The PDK used here is IHP SG13G2 with a modified .lib file: the timing, capacitance and power values were changed, while the .lef, .gds and wire RC files are unchanged. All results below are for the modified .lib, and differ from what the original PDK gives.

### config.mk
export PLATFORM = ihp-sg13g2
export DESIGN_NAME = mem_req_arbiter
export DESIGN_NICKNAME = d
export VERILOG_FILES = /design/src/rtl/mem_arb_pkg.sv /design/src/rtl/mem_arb_resp_pipe.sv /design/src/rtl/mem_req_arbiter.sv
export SDC_FILE = /design/constraint.sdc
export NUM_CORES = 1
export LEC_CHECK = 0
export BUFFER_PORTS_ARGS = -buffer_cell sg13g2_buf_2
export CORE_MARGIN = 18
export CORE_UTILIZATION = 30
export CTS_CLUSTER_SIZE = 6
export DETAILED_ROUTE_END_ITERATION = 8
export LIB_FILES = /design/modified/sg13g2_stdcell_typ_1p20V_25C.lib
export PLACE_DENSITY = 0.71
export SLEW_MARGIN = 40
export SYNTH_ARGS = -nofsm -noshare
export SYNTH_HDL_FRONTEND = slang
export SYNTH_SLANG_ARGS = --single-unit
### constraint.sdc
create_clock -name clk -period 1.9 [get_ports clk]
set_input_delay 0.095 -clock clk [delete_from_list [all_inputs] [get_ports clk]]
set_output_delay 0.095 -clock clk [all_outputs]
set_load 0.02 [all_outputs]
### src/rtl/mem_arb_pkg.sv
// Shared types and constants for the memory request arbiter.
package mem_arb_pkg;

    typedef enum logic {SRC_IF, SRC_LD} req_src_e;

    typedef struct packed {
        logic     valid;
        req_src_e src;
    } rd_tag_t;

    localparam int WORD_LSB = 2;

endpackage

### src/rtl/mem_arb_resp_pipe.sv
// Fixed-depth shift register carrying {valid, src} for each issued read so the
// returning cache data can be steered back to the requester that issued it.
module mem_arb_resp_pipe
    import mem_arb_pkg::*;
#(
    parameter int unsigned Depth = 2
) (
    input  logic    clk_i,
    input  logic    clr_i,
    input  rd_tag_t tag_i,
    output rd_tag_t tag_o
);

    rd_tag_t [Depth-1:0] pipe_q;
    rd_tag_t [Depth-1:0] pipe_d;

    if (Depth > 1) begin : g_shift
        always_comb begin
            pipe_d = {pipe_q[Depth-2:0], tag_i};
        end
    end else begin : g_single
        always_comb begin
            pipe_d = tag_i;
        end
    end

    always_ff @(posedge clk_i) begin
        if (clr_i) begin
            pipe_q <= '0;
        end else begin
            pipe_q <= pipe_d;
        end
    end

    assign tag_o = pipe_q[Depth-1];

endmodule

### src/rtl/mem_req_arbiter.sv
// Arbitrates fetch/load reads and stores onto the cache controller read/write ports.
// Define ARB_RR_EN for round-robin fetch/load arbitration; otherwise load has fixed priority.
module mem_req_arbiter
    import mem_arb_pkg::*;
#(
    parameter int unsigned READ_LAT = 2,
    parameter int unsigned ADDR_W   = 32,
    parameter int unsigned DATA_W   = 32
) (
    input  logic              clk,
    input  logic              rst,

    input  logic              if_req_valid,
    input  logic [ADDR_W-1:0] if_req_addr,
    output logic              if_req_ready,
    output logic              if_resp_valid,
    output logic [DATA_W-1:0] if_resp_data,

    input  logic              ld_req_valid,
    input  logic [ADDR_W-1:0] ld_req_addr,
    output logic              ld_req_ready,
    output logic              ld_resp_valid,
    output logic [DATA_W-1:0] ld_resp_data,

    input  logic              st_req_valid,
    input  logic [ADDR_W-1:0] st_req_addr,
    input  logic [DATA_W-1:0] st_req_data,
    output logic              st_req_ready,

    output logic              arb_raddr_valid,
    output logic [ADDR_W-1:0] arb_raddr,
    input  logic [DATA_W-1:0] arb_rdata,
    output logic              arb_waddr_valid,
    output logic [ADDR_W-1:0] arb_waddr,
    output logic [DATA_W-1:0] arb_wdata,
    input  logic              arb_stall
);

    logic              rd_want;
    logic              grant_ld;
    logic              st_issue;
    logic              word_clash;
    logic              rd_issue;
    logic [ADDR_W-1:0] rd_addr;
    rd_tag_t           issue_tag;
    rd_tag_t           resp_tag;

`ifdef ARB_RR_EN
    req_src_e last_grant_q;
    req_src_e last_grant_d;

    always_comb begin
        last_grant_d = last_grant_q;
        if (rd_issue) begin
            last_grant_d = grant_ld ? SRC_LD : SRC_IF;
        end
    end

    always_ff @(posedge clk) begin
        if (rst) begin
            last_grant_q <= SRC_LD;
        end else begin
            last_grant_q <= last_grant_d;
        end
    end
`endif

    // Grant is chosen first; a same-word store then blocks it for this cycle.
    always_comb begin
        rd_want = if_req_valid | ld_req_valid;
`ifdef ARB_RR_EN
        grant_ld = ld_req_valid & (~if_req_valid | (last_grant_q == SRC_IF));
`else
        grant_ld = ld_req_valid;
`endif
        rd_addr    = grant_ld ? ld_req_addr : if_req_addr;
        st_issue   = st_req_valid & ~arb_stall & ~rst;
        word_clash = st_issue
                   & (rd_addr[ADDR_W-1:WORD_LSB] == st_req_addr[ADDR_W-1:WORD_LSB]);
        rd_issue   = rd_want & ~arb_stall & ~rst & ~word_clash;
    end

    always_comb begin
        if_req_ready    = rd_issue & ~grant_ld;
        ld_req_ready    = rd_issue & grant_ld;
        st_req_ready    = st_issue;
        arb_raddr_valid = rd_issue;
        arb_raddr       = rd_issue ? rd_addr : '0;
        arb_waddr_valid = st_issue;
        arb_waddr       = st_issue ? st_req_addr : '0;
        arb_wdata       = st_issue ? st_req_data : '0;
    end

    always_comb begin
        issue_tag.valid = rd_issue;
        issue_tag.src   = grant_ld ? SRC_LD : SRC_IF;
    end

    mem_arb_resp_pipe #(
        .Depth (READ_LAT)
    ) u_resp_pipe (
        .clk_i (clk),
        .clr_i (rst),
        .tag_i (issue_tag),
        .tag_o (resp_tag)
    );

    always_comb begin
        if_resp_valid = resp_tag.valid & (resp_tag.src == SRC_IF) & ~rst;
        ld_resp_valid = resp_tag.valid & (resp_tag.src == SRC_LD) & ~rst;
        if_resp_data  = if_resp_valid ? arb_rdata : '0;
        ld_resp_data  = ld_resp_valid ? arb_rdata : '0;
    end

endmodule

### ihp-sg13g2_excerpts/config.mk
# Excerpt of ihp-sg13g2/config.mk
# A value set with ?= is a default, which the design's own settings replace.
export DONT_USE_CELLS += \
sg13g2_lgcp_1 \
sg13g2_sighold \
sg13g2_slgcp_1 \
sg13g2_dfrbp_2
export IO_PLACER_V ?= Metal2
export IO_PLACER_H ?= Metal3
export MIN_ROUTING_LAYER    ?= Metal2
export MAX_ROUTING_LAYER    ?= Metal5
### ihp-sg13g2_excerpts/tech.lef
# Excerpt of ihp-sg13g2/lef/sg13g2_tech.lef
LAYER Metal1
  TYPE ROUTING ;
  DIRECTION HORIZONTAL ;
  PITCH 0.42 ;
  WIDTH 0.16 ;
END Metal1
LAYER Metal2
  TYPE ROUTING ;
  DIRECTION VERTICAL ;
  PITCH 0.48 ;
  WIDTH 0.20 ;
END Metal2
LAYER Metal3
  TYPE ROUTING ;
  DIRECTION HORIZONTAL ;
  PITCH 0.42 ;
  WIDTH 0.20 ;
END Metal3
LAYER Metal4
  TYPE ROUTING ;
  DIRECTION VERTICAL ;
  PITCH 0.48 ;
  WIDTH 0.20 ;
END Metal4
LAYER Metal5
  TYPE ROUTING ;
  DIRECTION HORIZONTAL ;
  PITCH 0.42 ;
  WIDTH 0.20 ;
END Metal5
# Excerpt of ihp-sg13g2/lef/sg13g2_stdcell.lef
SITE CoreSite
  CLASS CORE ;
  SIZE 0.48 BY 3.78 ;
END CoreSite
### ihp-sg13g2_excerpts/setRC.tcl
# Excerpt of ihp-sg13g2/setRC.tcl
# Resistance in kohm and capacitance in pF, per um of wire. Final timing uses extracted values instead.
set_layer_rc -layer Metal2 -resistance 2.53519E-03 -capacitance 1.69121E-04
set_layer_rc -layer Metal3 -resistance 1.54329E-03 -capacitance 1.82832E-04
set_layer_rc -layer Metal4 -resistance 6.31424E-04 -capacitance 1.66454E-04
set_layer_rc -layer Metal5 -resistance 6.84051E-04 -capacitance 8.57431E-05
set_wire_rc -signal -resistance 2.07259E-03 -capacitance 1.73072E-04
set_wire_rc -clock -resistance 2.48603E-03 -capacitance 1.44812E-04
### ihp-sg13g2_excerpts/modified/cells.lib
/* modified .lib: these are not the original PDK's values */
/* Excerpt of the modified library that the flow read. It holds, for a selection of cell families,
   the type with the most instances after synthesis (run 1). Some cells of the worst setup path
   after layout (run 1) are included. Some of that path's arcs have their delay table, with only the
   index points near the path's slews and loads. Of an arc's conditions, only those that set its
   delay on the path are kept. Further tables are examples, with their first few index points only.
   Other cells, attributes and tables are omitted. */
/* /design/modified/sg13g2_stdcell_typ_1p20V_25C.lib (modified) */
library (sg13g2_stdcell_typ_1p20V_25C) {
  delay_model : table_lookup;
  capacitive_load_unit (1,pf);
  leakage_power_unit : "1pW";
  time_unit : "1ns";
  voltage_unit : "1V";
  input_threshold_pct_fall : 50;
  input_threshold_pct_rise : 50;
  nom_voltage : 1.2;
  output_threshold_pct_fall : 50;
  output_threshold_pct_rise : 50;
  slew_lower_threshold_pct_fall : 20;
  slew_lower_threshold_pct_rise : 20;
  slew_upper_threshold_pct_fall : 80;
  slew_upper_threshold_pct_rise : 80;
  power_lut_template (POWER_7x7ds1) {
    variable_1 : input_transition_time;
    variable_2 : total_output_net_capacitance;
  }
  lu_table_template (TIMING_DELAY_7x7ds1) {
    variable_1 : input_net_transition;
    variable_2 : total_output_net_capacitance;
  }
  cell (sg13g2_a21oi_2) {
    area : 14.5152;
    cell_leakage_power : 167.131;
    pin (Y) {
      direction : "output";
      function : "!((A1*A2)+B1)";
      max_capacitance : 0.6;
      timing () {
        related_pin : "A1";
        timing_sense : negative_unate;
        timing_type : combinational;
        cell_fall (TIMING_DELAY_7x7ds1) {
          index_1 ("0.0186, 0.0966, 0.174");
          index_2 ("0.001, 0.0468");
          values ( \
            "0.0436743, 0.161691", \
            "0.0771059, 0.212549", \
            "0.097605, 0.257112" \
          );
        }
      }
      internal_power () {
        related_pin : "B1";
        rise_power (POWER_7x7ds1) {
          index_1 ("0.0186, 0.0966, 0.174");
          index_2 ("0.001, 0.0468, 0.078");
          values ( \
            "0.00496231, 0.00610391, 0.00601087", \
            "0.00494697, 0.00561013, 0.00555099", \
            "0.00547085, 0.00533659, 0.00550114" \
          );
        }
      }
    }
    pin (A1) {
      direction : "input";
      capacitance : 0.00761508;
    }
    pin (A2) {
      direction : "input";
      capacitance : 0.00796517;
    }
    pin (B1) {
      direction : "input";
      capacitance : 0.00738854;
    }
  }
  cell (sg13g2_and2_1) {
    area : 9.072;
    cell_leakage_power : 105.96;
    pin (X) {
      direction : "output";
      function : "(A*B)";
      max_capacitance : 0.3;
      timing () {
        related_pin : "A";
        timing_sense : positive_unate;
        timing_type : combinational;
        cell_rise (TIMING_DELAY_7x7ds1) {
          index_1 ("0.0186, 0.0966, 0.174");
          index_2 ("0.001, 0.0234, 0.039");
          values ( \
            "0.0928165, 0.189115, 0.250299", \
            "0.137882, 0.235543, 0.296621", \
            "0.167455, 0.266273, 0.327667" \
          );
        }
      }
      internal_power () {
        related_pin : "B";
        rise_power (POWER_7x7ds1) {
          index_1 ("0.0186, 0.0966, 0.174");
          index_2 ("0.001, 0.0234");
          values ( \
            "0.00588025, 0.00618311", \
            "0.00569473, 0.00596584", \
            "0.00566093, 0.00588693" \
          );
        }
      }
    }
    pin (A) {
      direction : "input";
      capacitance : 0.00361044;
    }
    pin (B) {
      direction : "input";
      capacitance : 0.00360129;
    }
  }
  cell (sg13g2_buf_1) {
    area : 7.2576;
    cell_leakage_power : 88.2536;
    pin (X) {
      direction : "output";
      function : "A";
      max_capacitance : 0.3;
    }
    pin (A) {
      direction : "input";
      capacitance : 0.00262553;
    }
  }
  cell (sg13g2_buf_8) {
    area : 23.5872;
    pin (X) {
      direction : "output";
      function : "A";
      max_capacitance : 2.4;
      timing () {
        related_pin : "A";
        timing_sense : positive_unate;
        timing_type : combinational;
        cell_rise (TIMING_DELAY_7x7ds1) {
          index_1 ("0.0186, 0.0966, 0.174, 0.3294");
          index_2 ("0.001, 0.1872");
          values ( \
            "0.0486072, 0.111979", \
            "0.0815003, 0.145895", \
            "0.1029, 0.169003", \
            "0.133844, 0.20383" \
          );
        }
      }
    }
    pin (A) {
      direction : "input";
      capacitance : 0.0099363;
    }
  }
  cell (sg13g2_dfrbpq_1) {
    area : 48.9888;
    cell_leakage_power : 265.468;
    pin (Q) {
      direction : "output";
      function : "IQ";
      max_capacitance : 0.3;
      timing () {
        related_pin : "CLK";
        timing_sense : non_unate;
        timing_type : rising_edge;
        cell_rise (TIMING_DELAY_7x7ds1) {
          index_1 ("0.0186, 0.0966, 0.174");
          index_2 ("0.001, 0.0234, 0.039");
          values ( \
            "0.207895, 0.294669, 0.35228", \
            "0.257864, 0.345404, 0.403168", \
            "0.292004, 0.379383, 0.437132" \
          );
        }
      }
    }
    pin (CLK) {
      direction : "input";
      capacitance : 0.00271429;
    }
    pin (D) {
      direction : "input";
      capacitance : 0.00139123;
    }
    pin (RESET_B) {
      direction : "input";
      capacitance : 0.00498493;
    }
    ff (IQ,IQN) {
      clear : "RESET_B'";
      clocked_on : "CLK";
      next_state : "D";
    }
  }
  cell (sg13g2_inv_1) {
    area : 5.4432;
    cell_leakage_power : 28.3514;
    pin (Y) {
      direction : "output";
      function : "!(A)";
      max_capacitance : 0.3;
      timing () {
        related_pin : "A";
        timing_sense : negative_unate;
        timing_type : combinational;
        cell_rise (TIMING_DELAY_7x7ds1) {
          index_1 ("0.0186, 0.0966, 0.174");
          index_2 ("0.001, 0.0234, 0.039");
          values ( \
            "0.0240607, 0.0993294, 0.14992", \
            "0.0466051, 0.149033, 0.20164", \
            "0.0578674, 0.188405, 0.247147" \
          );
        }
      }
    }
    pin (A) {
      direction : "input";
      capacitance : 0.00364166;
    }
  }
  cell (sg13g2_mux2_1) {
    area : 18.144;
    cell_leakage_power : 105.926;
    pin (X) {
      direction : "output";
      function : "(!S*A0)+(S*A1)";
      max_capacitance : 0.3;
      timing () {
        related_pin : "S";
        timing_sense : negative_unate;
        timing_type : combinational;
        when : "(A0 * !A1)";
        cell_fall (TIMING_DELAY_7x7ds1) {
          index_1 ("0.0186, 0.0966");
          index_2 ("0.001, 0.0234, 0.039");
          values ( \
            "0.213455, 0.315213, 0.370849", \
            "0.264868, 0.366515, 0.422339" \
          );
        }
      }
    }
    pin (A0) {
      direction : "input";
      capacitance : 0.00266933;
    }
    pin (A1) {
      direction : "input";
      capacitance : 0.00276923;
    }
    pin (S) {
      direction : "input";
      capacitance : 0.0048483;
    }
  }
  cell (sg13g2_nand2_1) {
    area : 7.2576;
    cell_leakage_power : 62.5591;
    pin (Y) {
      direction : "output";
      function : "!(A*B)";
      max_capacitance : 0.3;
    }
    pin (A) {
      direction : "input";
      capacitance : 0.00386715;
    }
    pin (B) {
      direction : "input";
      capacitance : 0.00399068;
    }
  }
  cell (sg13g2_nand4_1) {
    area : 10.8864;
    pin (Y) {
      direction : "output";
      function : "!(A*B*C*D)";
      max_capacitance : 0.3;
      timing () {
        related_pin : "C";
        timing_sense : negative_unate;
        timing_type : combinational;
        cell_fall (TIMING_DELAY_7x7ds1) {
          index_1 ("0.0186, 0.0966");
          index_2 ("0.001, 0.0234, 0.039");
          values ( \
            "0.12116, 0.393384, 0.58082", \
            "0.160405, 0.439266, 0.62734" \
          );
        }
      }
    }
    pin (A) {
      direction : "input";
      capacitance : 0.00384718;
    }
    pin (B) {
      direction : "input";
      capacitance : 0.00403386;
    }
    pin (C) {
      direction : "input";
      capacitance : 0.00405895;
    }
    pin (D) {
      direction : "input";
      capacitance : 0.00401912;
    }
  }
  cell (sg13g2_nor2b_1) {
    area : 9.072;
    cell_leakage_power : 83.3651;
    pin (Y) {
      direction : "output";
      function : "!(A+!B_N)";
      max_capacitance : 0.3;
    }
    pin (A) {
      direction : "input";
      capacitance : 0.00306965;
    }
    pin (B_N) {
      direction : "input";
      capacitance : 0.00237923;
    }
  }
  cell (sg13g2_nor4_2) {
    area : 21.7728;
    pin (Y) {
      direction : "output";
      function : "!(A+B+C+D)";
      max_capacitance : 0.6;
      timing () {
        related_pin : "A";
        timing_sense : negative_unate;
        timing_type : combinational;
        cell_rise (TIMING_DELAY_7x7ds1) {
          index_1 ("0.0966, 0.174, 0.3294, 0.6408");
          index_2 ("0.001, 0.0468, 0.078");
          values ( \
            "0.158526, 0.478059, 0.692708", \
            "0.177844, 0.500719, 0.715611", \
            "0.204087, 0.54053, 0.756125", \
            "0.234594, 0.607435, 0.829914" \
          );
        }
      }
    }
    pin (A) {
      direction : "input";
      capacitance : 0.00604682;
    }
    pin (B) {
      direction : "input";
      capacitance : 0.00600302;
    }
    pin (C) {
      direction : "input";
      capacitance : 0.00595566;
    }
    pin (D) {
      direction : "input";
      capacitance : 0.00581067;
    }
  }
  cell (sg13g2_tiehi) {
    area : 7.2576;
    cell_leakage_power : 33.0977;
    pin (L_HI) {
      direction : "output";
      function : "1";
    }
  }
  cell (sg13g2_xnor2_1) {
    area : 14.5152;
    cell_leakage_power : 177.238;
    pin (Y) {
      direction : "output";
      function : "!(A^B)";
      max_capacitance : 0.3;
      timing () {
        related_pin : "A";
        timing_sense : non_unate;
        timing_type : combinational;
        cell_rise (TIMING_DELAY_7x7ds1) {
          index_1 ("0.0966, 0.174, 0.3294");
          index_2 ("0.001, 0.0234");
          values ( \
            "0.0745634, 0.198911", \
            "0.090133, 0.224194", \
            "0.110911, 0.268916" \
          );
        }
      }
      internal_power () {
        related_pin : "B";
        rise_power (POWER_7x7ds1) {
          index_1 ("0.0186, 0.0966, 0.174");
          index_2 ("0.001, 0.0234, 0.039");
          values ( \
            "0.00859103, 0.00855533, 0.00836042", \
            "0.00822687, 0.00839713, 0.00835575", \
            "0.00823289, 0.00841218, 0.0083528" \
          );
        }
      }
    }
    pin (A) {
      direction : "input";
      capacitance : 0.00680237;
    }
    pin (B) {
      direction : "input";
      capacitance : 0.00615686;
    }
  }
}
(results with the modified .lib)
---- Use of the excerpt's cells after synthesis (run 1) ----
instances and area
  cell                          number  area (um^2)
  and2_1                        130     1179.4
  nand2_1                       32      232.2
  a21oi_2                       30      435.5
  xnor2_1                       30      435.5
  mux2_1                        20      362.9
  buf_1                         19      137.9
  nand4_1                       7       76.2
  nor2b_1                       7       63.5
  dfrbpq_1                      4       196.0
  buf_8                         4       94.3
  nor4_2                        2       43.5
  tiehi                         1       7.3
  inv_1                         1       5.4
  types not in the excerpt (7)  31      680.3
  all cells                     318     3949.9

---- Cell delays on the worst setup path of the routed design (run 1) ----
Extracted parasitics: loads include the wires, and delays are computed at the effective capacitance, not at the whole load.
start of the path
  kind .................................... input -> output
  input arrival ........................... 0.0950 ns
arcs
  cell     arc      transitions   input wire delay (ns)  slew at the input (ns)  fanout  load capacitance (pF)  arc delay (ns)  output arrival (ns)
  buf_8    A -> X   rise -> rise  0.0002                 0.0003                  8       0.0716                 0.0641          0.1592
  buf_16   A -> X   rise -> rise  0.0017                 0.0407                  8       0.0542                 0.0668          0.2278
  buf_2    A -> X   rise -> rise  0.0014                 0.0240                  3       0.0187                 0.0745          0.3037
  mux2_1   S -> X   rise -> fall  0.0002                 0.0418                  2       0.0135                 0.2853          0.5892
  xnor2_1  A -> Y   fall -> rise  0.0001                 0.0991                  1       0.0047                 0.0956          0.6849
  nand4_1  C -> Y   rise -> fall  0.0000                 0.0676                  1       0.0134                 0.2991          0.9840
  nor4_2   A -> Y   fall -> rise  0.0003                 0.2745                  1       0.0106                 0.2646          1.2489
  buf_8    A -> X   rise -> rise  0.0000                 0.1965                  4       0.0268                 0.1166          1.3655
  buf_8    A -> X   rise -> rise  0.0002                 0.0300                  2       0.0264                 0.0620          1.4277
  buf_8    A -> X   rise -> rise  0.0002                 0.0230                  8       0.0805                 0.0770          1.5049
  buf_1    A -> X   rise -> rise  0.0014                 0.0449                  1       0.0086                 0.0723          1.5785
  a21oi_2  A1 -> Y  rise -> fall  0.0001                 0.0384                  1       0.0044                 0.0612          1.6398
  buf_2    A -> X   fall -> fall  0.0000                 0.0482                  1       0.0273                 0.0957          1.7356
at the end point
  arrival time ............................ 1.7362 ns
  required time ........................... 1.8050 ns
  setup slack ............................. 0.0688 ns

(results with the modified .lib)
==> out/metrics.cfg, run 1 <==
[setup_path]
path_class=input port to output port
crit_required_ns=1.80
reg2reg_depth=1
r2r-end=u_resp_pipe.tag_o[0]
crit_arrival_ns=1.74
critPathCaptureType=output port
crit_path_start_kind=input port
path_cells=buf_8, buf_16, buf_2, mux2_1, xnor2_1, nand4_1, nor4_2, buf_8, buf_8, buf_8, buf_1, a21oi_2, buf_2
crit_top_cell=buf_8
max_stage_delay_ns=0.30
critPathSlowestCell=nand4_1
reg2reg_from=u_resp_pipe.pipe_d[2]
r2r_slack_ns=1.42
cp_max_fo=8

[routing]
drt_iter0_markers=169
dr.pass1.iters=4
drcViolationCount=0
ant_nets=0
vias_per_cell=4.88
vias=3313
routed_wl_um=19200
post_drt_wl_per_cell_um=28.3

[power]
pwr_density_cell_nw_per_um2=97.4
power.leakage_uw=0.268
p_total_uw=693
ir_worst_vdd_v=0.00204

[final_layout]
stdcell_area_um2=7110
final_net_count=847
layout_commonest_cell=buf_2
n_antenna_cell=0
most-common-layout-cells=buf_2, and2_1, buf_1
syn2layout_area_growth_pct=80.1
fill_cells=773
drive_gt1_frac=0.586

[min_path]
min-delay-start=rst
hold_path_class=input port to flop
hold_path_depth=2
hold_path_end=u_resp_pipe.tag_o[1]

[global_route]
overflow=0
antenna_found_initial=0
first_global_vias=3523
grt_max_degree=9
grt_pass1_wl_um=26400
grt_use_total=0.104

[yosys]
synth_cell_type_count=20
synth-seq-cells=4
synth-compound-area-share=0.130
yosysWarnings=1
netlist_area_um2=3950
synth_comb_area_leader=simple AND/OR/NAND/NOR gates
synth_seq_area_share=0.0496
syn_area_per_cell_um2=12.4
synthSimpleGateAreaFrac=0.414
synthMuxAreaShare=0.142
synth_xor_area_frac=0.110
synthCells=318

[sta]
slew_headroom=0.849
rsz0062_at_grt=false
fmax_ghz=0.546
tightest_slew_ns=0.379
finalSetupViolCount=0
drv_fanout=0
finalHoldViolations=0
finalWorstSetupSlack_ns=0.0688
layout_min_cycle_time_ns=1.83
slew_viol_final=0
fin_skew_ns=0.0000127
hold_ws_ns=0.114
finalCritPeriodShare=0.964

[floorplanning]
initial_utilization=0.305
die_area_um2=22700
core_area_um2=13000
num_rows=30
io_pins=333
die_h_um=151
dieWidth_um=151
num_tap_cells=0

[clock_network]
cts_sinks=4
ctsHoldBuffers=0
cts_tree=built
cts_buffer_depth=2
cts-root-buf=buf_4
htreeDepth=1
clkTransAtPathRegs_ns=0.02
clkLatencyLatePin_ns=0.13
cts_buffers=3

[job]
drv_cap=0

[placed_design]
place_area_um2=6950
place_congestion=0.644
numPortBuffers=332
hpwl_um=17500
preCtsSetupSlack_ns=-0.211

[status]
outcome=complete, no violations

-- cell families (layout without fill, tap and decap cells) --
family	after synthesis	count (layout)
AND/OR/NAND/NOR	183	183
AO/OA/AOI/OAI	38	38
buffers and inverters	32	390
XOR/XNOR	30	30
multiplexers	30	30
flip-flops	4	4
other	1	4
-- repair_timing --
action,in CTS,in global routing
pin swaps,3,7
resized for setup,2,8
setup buffers,3,3
endpoints found under the setup margin,10,36
-- registers in the layout, summed over array words and instances (netlist names) --
name and count:
u_resp_pipe.pipe_d 2, u_resp_pipe.tag_o 2
-- how the worst max path moves through the flow --
stage / cells past startpoint / slack [ns] / endpoint / startpoint
finish: 13 / 0.07 / arb_raddr[3] / ld_req_valid
global route: 13 / 0.02 / arb_raddr[3] / ld_req_valid
CTS: 13 / 0.0005 / arb_raddr[3] / ld_req_valid
global placement: 10 / 0.05 / arb_raddr[31] / ld_req_valid
detailed placement: 13 / -0.21 / arb_raddr_valid / ld_req_valid
floorplan: 9 / 0.49 / arb_raddr[10] / ld_req_valid
-- critical path: cells and delay by family --
| kind | cells | cell delay [ns] |
|---|---|---|
| simple gates | 2 | 0.56 |
| xor+xnor | 1 | 0.10 |
| compound gates | 1 | 0.06 |
| mux | 1 | 0.29 |
| buf+inv | 8 | 0.63 |
-- Yosys cell counts --
cell	count	area (µm²)
a21oi_1	6	54.4
a21oi_2	30	435
a22oi_1	2	21.7
and2_1	130	1180
buf_1	19	138
buf_16	8	363
buf_8	4	94.3
dfrbpq_1	4	196
inv_1	1	5.44
mux2_1	20	363
mux2_2	10	200
nand2_1	32	232
nand2b_1	2	18.1
nand3_1	1	9.07
nand4_1	7	76.2
nor2_1	2	14.5
nor2b_1	7	63.5
nor4_2	2	43.5
tiehi	1	7.26
xnor2_1	30	435
-- per-layer routing --
layer   vias up  routed length [µm]  track usage
Metal5        -                   0            0
Metal1     1737                   -            -
Metal2     1538                9340        0.237
Metal3       38                9670        0.185
Metal4        0                 213            0
-- metrics by stage --
| stage | TNS, ns | instances | utilization |
|---|---|---|---|
| finish | 0 | 679 | 0.549 |
| global route | 0 | 679 | 0.549 |
| CTS | 0 | 676 | 0.542 |
| detailed placement | -1.83 | 670 | 0.536 |
| global placement | 0 | 669 | 0.536 |
| floorplan | 0 | 321 | - |
-- cell type report --
| cell class | count | area [µm²] | share of cell area |
|---|---|---|---|
| clock buffer | 3 | 43.5 | 0.00612 |
| sequential | 4 | 196 | 0.0275 |
| inverter | 1 | 5.44 | 0.000765 |
| tie | 4 | 29.0 | 0.00408 |
| multi-input combinational | 281 | 3150 | 0.442 |
| timing repair buffer | 386 | 3690 | 0.519 |
-- power breakdown --
| group | internal [µW] | switching (µW) |
|---|---|---|
| clock | 62.4 | 22.1 |
| combinational | 229 | 222 |
| sequential | 156 | 0.516 |
Power figures use the tool's default switching activity.
==> inputs of run 2 (changes only) <==
--- a/config.mk
+++ b/config.mk
@@ -5,13 +5,14 @@
 export SDC_FILE = /design/constraint.sdc
 export NUM_CORES = 1
 export LEC_CHECK = 0
+export ABC_AREA = 1
 export BUFFER_PORTS_ARGS = -buffer_cell sg13g2_buf_2
 export CORE_MARGIN = 18
 export CORE_UTILIZATION = 30
 export CTS_CLUSTER_SIZE = 6
 export DETAILED_ROUTE_END_ITERATION = 8
 export LIB_FILES = /design/modified/sg13g2_stdcell_typ_1p20V_25C.lib
-export PLACE_DENSITY = 0.71
+export PLACE_DENSITY = 0.68
 export SLEW_MARGIN = 40
 export SYNTH_ARGS = -nofsm -noshare
 export SYNTH_HDL_FRONTEND = slang
(results with the modified .lib)
==> out/metrics.cfg, run 2 <==
[min_path]
hold_path_class=input port to flop  ; unchanged
min-delay-start=rst  ; unchanged

[power]
pwr_density_cell_nw_per_um2=109  ; was 97.4 nW/µm²
ir_worst_vdd_v=0.00253  ; was 0.00204 V
power.leakage_uw=0.288  ; was 0.268 µW

[yosys]
synthFlopType=dfrbpq_1  ; unchanged
synth_top_area_frac=0.235  ; was 0.299
netlist_area_um2=4450  ; was 3950 µm²
yosysWarnings=1  ; unchanged
synth_seq_area_share=0.0440  ; was 0.0496
syn_area_per_cell_um2=9.62  ; was 12.4 µm²
ys_top_cells_by_count=nor2_1, inv_1, nor2_2  ; was and2_1, nand2_1, a21oi_2, xnor2_1, mux2_1
yosysMostFrequentCell=nor2_1  ; was and2_1
synth_area_leaders=nor2_1, nor2_2, inv_1  ; was and2_1, a21oi_2, xnor2_1
synthCells=463  ; was 318
synth-seq-cells=4  ; unchanged
synth_area_leader_cell=nor2_1  ; was and2_1
synth_cell_type_count=24  ; was 20

[setup_path]
path_class=input port to output port  ; unchanged
cp_top_family=simple AND/OR/NAND/NOR gates  ; was buffers and inverters
crit_path_start_kind=input port  ; unchanged
crit_arrival_ns=1.66  ; was 1.74 ns
critPathCaptureType=output port  ; unchanged
crit_required_ns=1.80  ; about the same
crit_top_cell=nor2_2  ; was buf_8
reg2reg_from=u_resp_pipe.pipe_d[2]  ; unchanged
max_stage_delay_ns=0.17  ; was 0.30 ns
critical_path.startpoint=ld_req_valid  ; unchanged
path_cells=buf_8, inv_16, buf_8, nor2_2, nor2_2, nor2_1, nor2_1, inv_1, nor2_2, nand2_2, nor2_2, nand2_2, nor2_2, nor2_2, o21ai_1, buf_4, buf_1, nor2b_2, buf_2  ; was buf_8, buf_16, buf_2, mux2_1, xnor2_1, nand4_1, nor4_2, buf_8, buf_8, buf_8, buf_1, a21oi_2, buf_2
path_buf_inv=7  ; was 8
cp_max_fo=8  ; unchanged
critPathSlowestCell=buf_4  ; was nand4_1

[sta]
slew_headroom=0.901  ; was 0.849
finalSetupViolCount=0  ; unchanged
fmax_ghz=0.571  ; was 0.546 GHz
finalHoldViolations=0  ; unchanged
finalCritPeriodShare=0.921  ; was 0.964
tightest_slew_ns=0.247  ; was 0.379 ns
fin_skew_ns=0.00150  ; was 0.0000127 ns
layout_min_cycle_time_ns=1.75  ; was 1.83 ns
finalWorstSetupSlack_ns=0.150  ; was 0.0688 ns
drv_fanout=0  ; unchanged
fin_tns_setup_ns=0  ; unchanged
slew_viol_final=0  ; unchanged

[clock_network]
cts_buffers=3  ; unchanged
cts_tree=built  ; unchanged
htreeDepth=1  ; unchanged
cts-root-buf=buf_4  ; unchanged
ctsHoldBuffers=0  ; unchanged
cts_sinks=4  ; unchanged
clkLatencyLatePin_ns=0.13  ; about the same
cts_buffer_depth=2  ; unchanged
clkTransAtPathRegs_ns=0.02  ; about the same

[routing]
post_drt_wl_per_cell_um=23.8  ; was 28.3 µm
dr.pass1.iters=4  ; unchanged
wl_metal3_um=9440  ; was 9670 µm
wl_metal2_um=9880  ; was 9340 µm
vias_per_cell=4.55  ; was 4.88
routed_wl_um=19700  ; was 19,200 µm
drcViolationCount=0  ; unchanged
vias=3762  ; was 3,313
dr_wl_metal4_um=342  ; was 213 µm
ant_nets=0  ; unchanged
drt_iter0_markers=133  ; was 169

[global_route]
grt_max_degree=9  ; unchanged
overflow=0  ; unchanged
first_global_vias=3853  ; was 3,523
grt_pass1_wl_um=27100  ; was 26,400 µm
antenna_found_initial=0  ; unchanged
grt_use_total=0.0966  ; was 0.104

[final_layout]
drive_gt1_frac=0.588  ; was 0.586
syn2layout_area_growth_pct=72.6  ; was 80.1%
stdcell_count=827  ; was 679
n_antenna_cell=0  ; unchanged
layout_commonest_cell=buf_2  ; unchanged
final_net_count=995  ; was 847
most-common-layout-cells=buf_2, nor2_1, nor2_2  ; was buf_2, and2_1, buf_1

[job]
drv_cap=0  ; unchanged

[placed_design]
place_congestion=0.609  ; was 0.644
hpwl_um=18000  ; was 17,500 µm
numPortBuffers=332  ; unchanged
placed_cells=819  ; was 670
preCtsSetupSlack_ns=-0.0683  ; was -0.211 ns

[floorplanning]
io_pins=333  ; unchanged
num_rows=31  ; was 30
die_area_um2=24900  ; was 22,700 µm²
initial_utilization=0.313  ; was 0.305
num_tap_cells=0  ; unchanged
dieWidth_um=158  ; was 151 µm
core_area_um2=14200  ; was 13,000 µm²
die_h_um=158  ; was 151 µm

[status]
outcome=complete, no violations  ; unchanged

-- run 2: kinds of logic after synthesis --
family / Yosys count / synth area share
DFF: 4 / 0.0440
buffers and inverters: 110 / 0.229
xor gates and xnor gates: 13 / 0.0424
other: 1 / 0.00163
AOI/OAI and AO/OA: 10 / 0.0240
and+or+nand+nor: 325 / 0.659
-- run 2: final timing paths --
check                                            end  depth (start not counted)  slack, ns
worst min-delay path            u_resp_pipe.tag_o[1]                          2       0.11
worst max register to register  u_resp_pipe.tag_o[0]                          1       1.41
worst min register to register  u_resp_pipe.tag_o[1]                          1       0.34
worst max-delay path                    arb_raddr[3]                         19       0.15
-- run 2: per-stage QoR --
stage	hold WS, ns	instance area, µm²	utilization	power [µW]
after CTS	0.108	7510	0.528	817
after global routing	0.113	7690	0.540	887
after floorplan	0.163	4480	-	508
after global placement	0.245	7430	0.522	718
after detailed placement	0.250	7430	0.522	724
final	0.108	7690	0.540	837
-- run 2: cell type report --
cell class,count,area [µm²]
clock buffers,3,43.5
fillers,880,6540
inverters,85,495
multi-input cells,348,3330
flip-flops and latches,4,196
tie cells,4,29.0
repair buffers,383,3590
-- run 2: what timing repair did --
item	CTS	global route
resized for setup	2	30
cloned	0	0
setup buffers	2	3
pin swaps	0	19
setup endpoints to repair	24	35
-- run 2: where the power goes --
part / switching (µW) / internal (µW)
registers: 0.559 / 156
clock network: 23.5 / 62.4
logic: 278 / 317
-- run 2: routing by layer --
metal | GRT usage | part of all wire
Metal4 | 0.00330 | 0.017
Metal5 | 0 | 0
Metal2 | 0.227 | 0.50
Metal3 | 0.163 | 0.48
==> inputs of run 3 (changes only) <==
--- a/config.mk
+++ b/config.mk
@@ -16,4 +16,5 @@
 export SLEW_MARGIN = 40
 export SYNTH_ARGS = -nofsm -noshare
 export SYNTH_HDL_FRONTEND = slang
+export SYNTH_HIERARCHICAL = 1
 export SYNTH_SLANG_ARGS = --single-unit
(results with the modified .lib)
==> out/metrics.cfg, run 3 <==
[floorplanning]
core_area_um2=14100  ; was 14,200 µm²
initial_utilization=0.311  ; was 0.313
num_tap_cells=0  ; unchanged
die_h_um=157  ; was 158 µm
num_rows=31  ; unchanged
die_area_um2=24700  ; was 24,900 µm²
dieWidth_um=157  ; was 158 µm
io_pins=333  ; unchanged

[power]
combPwrFrac=0.704  ; was 0.710
ir_worst_vdd_v=0.00224  ; was 0.00253 V
p_sw_frac=0.360  ; about the same
pwr_density_cell_nw_per_um2=108  ; was 109 nW/µm²
power.leakage_uw=0.280  ; was 0.288 µW
p_seq_frac=0.190  ; was 0.187
p_total_uw=820  ; was 837 µW
switchingPower_uw=295  ; was 302 µW
pwr-share-clk=0.106  ; was 0.103
internal_power_uw=525  ; was 535 µW

[clock_network]
cts_tree=built  ; unchanged
cts-root-buf=buf_4  ; unchanged
clkTransAtPathRegs_ns=0.02  ; about the same
cts_buffer_depth=2  ; unchanged
htreeDepth=1  ; unchanged
ctsHoldBuffers=0  ; unchanged
clkLatencyLatePin_ns=0.13  ; about the same
cts_buffers=3  ; unchanged
cts_sinks=4  ; unchanged

[routing]
ant_nets=0  ; unchanged
routed_wl_um=20100  ; was 19,700 µm
drt_iter0_markers=198  ; was 133
post_drt_wl_per_cell_um=24.3  ; was 23.8 µm
vias=3733  ; was 3,762
dr.pass1.iters=4  ; unchanged
vias_per_cell=4.51  ; was 4.55
drcViolationCount=0  ; unchanged

[yosys]
synth_area_leader_cell=nor2_1  ; unchanged
synthCells=463  ; unchanged
synth_seq_area_share=0.0446  ; was 0.0440
synthFlopType=dfrbpq_1  ; unchanged
ys_top_cells_by_count=nor2_1, inv_1, nor2_2  ; unchanged
netlist_area_um2=4390  ; was 4450 µm²
yosysWarnings=4  ; was 1
yosysMostFrequentCell=nor2_1  ; unchanged
synth_area_leaders=nor2_1, nor2_2, inv_1  ; unchanged
syn_area_per_cell_um2=9.49  ; was 9.62 µm²
synth_top_area_frac=0.256  ; was 0.235
synth-seq-cells=4  ; unchanged
synth_cell_type_count=23  ; was 24

[status]
outcome=complete, no violations  ; unchanged

[sta]
finalSetupViolCount=0  ; unchanged
slew_headroom=0.885  ; was 0.901
layout_min_cycle_time_ns=1.75  ; about the same
fin_tns_setup_ns=0  ; unchanged
drv_fanout=0  ; unchanged
finalHoldViolations=0  ; unchanged
slew_viol_final=0  ; unchanged
fmax_ghz=0.570  ; was 0.571 GHz
finalCritPeriodShare=0.923  ; was 0.921
tightest_slew_ns=0.289  ; was 0.247 ns
fin_skew_ns=0.0000381  ; was 0.00150 ns

[final_layout]
final_net_count=996  ; was 995
syn2layout_area_growth_pct=73.0  ; was 72.6%
n_antenna_cell=0  ; unchanged
layout_commonest_cell=buf_2  ; unchanged
most-common-layout-cells=buf_2, nor2_1, nor2_2  ; unchanged
drive_gt1_frac=0.572  ; was 0.588

[global_route]
grt_use_total=0.100  ; was 0.0966
first_global_vias=3799  ; was 3,853
overflow=0  ; unchanged
antenna_found_initial=0  ; unchanged
grt_pass1_wl_um=27400  ; was 27,100 µm
grt_max_degree=9  ; unchanged

[setup_path]
path_buf_inv=7  ; unchanged
crit_path_start_kind=input port  ; unchanged
cp_max_fo=8  ; unchanged
crit_required_ns=1.80  ; about the same
crit_top_cell=nor2_2  ; unchanged
critPathSlowestCell=buf_8  ; was buf_4
path_class=input port to output port  ; unchanged
cp_top_family=simple AND/OR/NAND/NOR gates  ; unchanged
critPathCaptureType=output port  ; unchanged
crit_arrival_ns=1.66  ; about the same
path_cells=buf_8, inv_8, buf_8, buf_1, nor2_2, nor2_2, xnor2_1, nand2_1, or2_1, nor2_2, nand2_2, nor2_2, nor2_2, o21ai_1, buf_8, buf_8, nor2b_2, buf_2  ; was buf_8, inv_16, buf_8, nor2_2, nor2_2, nor2_1, nor2_1, inv_1, nor2_2, nand2_2, nor2_2, nand2_2, nor2_2, nor2_2, o21ai_1, buf_4, buf_1, nor2b_2, buf_2
max_stage_delay_ns=0.15  ; was 0.17 ns

[placed_design]
hpwl_um=18500  ; was 18,000 µm
place_congestion=0.632  ; was 0.609
numPortBuffers=332  ; unchanged

[min_path]
hold_path_class=input port to flop  ; unchanged

[job]
drv_cap=0  ; unchanged

-- run 3: power by group through the flow --
stage          logic, µW  registers (µW)  clock network [µW]
6_report             577             156                86.5
5_1_grt              620             156                92.5
4_1_cts              560             156                87.5
3_5_place_dp         556             157                   0
3_3_place_gp         550             157                   0
2_1_floorplan        335             157                   0
-- run 3: routing by layer --
layer | routed length [µm] | vias up | GRT usage
Metal5 | 14 | - | 0
Metal4 | 216 | 2 | 0
Metal3 | 9920 | 48 | 0.175
Metal2 | 9970 | 1628 | 0.233
Metal1 | - | 2055 | -
-- run 3: metrics by stage --
| step | util | worst slack, ns | cells | cell area, µm² | hold WS [ns] |
|---|---|---|---|---|---|
| 4_1_cts | 0.528 | 0.00495 | 822 | 7450 | 0.254 |
| 6_report | 0.538 | 0.146 | 828 | 7600 | 0.249 |
| 2_1_floorplan | - | 0.212 | 466 | 4420 | 0.164 |
| 3_3_place_gp | 0.523 | 0.0143 | 817 | 7380 | 0.330 |
| 3_5_place_dp | 0.523 | -0.0334 | 817 | 7380 | 0.334 |
| 5_1_grt | 0.538 | -0.0139 | 828 | 7600 | 0.254 |
-- run 3: cells by family after synthesis --
kind of cell / count (synthesis) / share of synthesized area
and+or+nand+nor: 334 / 0.679
buffers and inverters: 104 / 0.218
xor gates and xnor gates: 13 / 0.0429
AOI/OAI and AO/OA: 7 / 0.0145
DFF: 4 / 0.0446
other: 1 / 0.00165
-- run 3: layout make-up --
class	instances	area, µm²
fill	939	6520
inverter	79	452
clock buffer	3	43.5
timing repair buffer	384	3590
multi-input combinational	354	3290
tie	4	29.0
sequential	4	196
-- run 3: path summary, 6_finish.rpt --
check,from,to,cells after the start,slack (ns)
worst max-delay path,ld_req_valid,arb_raddr[30],18,0.15
worst min-delay path,rst,u_resp_pipe/pipe_d[2],3,0.25
worst min register to register,u_resp_pipe/pipe_d[3],u_resp_pipe/tag_o[1],2,0.34
worst max register to register,u_resp_pipe/pipe_d[3],u_resp_pipe/tag_o[1],2,1.42
-- run 3: worst reg2reg max path: stages (launching register included) --
cell and delay [ns]:
dfrbpq_1 0.24, inv_2 0.04, nor2_2 0.05
-- run 3: what timing repair did --
item,in CTS,in global routing
endpoints found under the setup margin,22,34
pin swaps,0,19
setup buffers,2,6
gates resized for setup,1,21
cloned,0,0
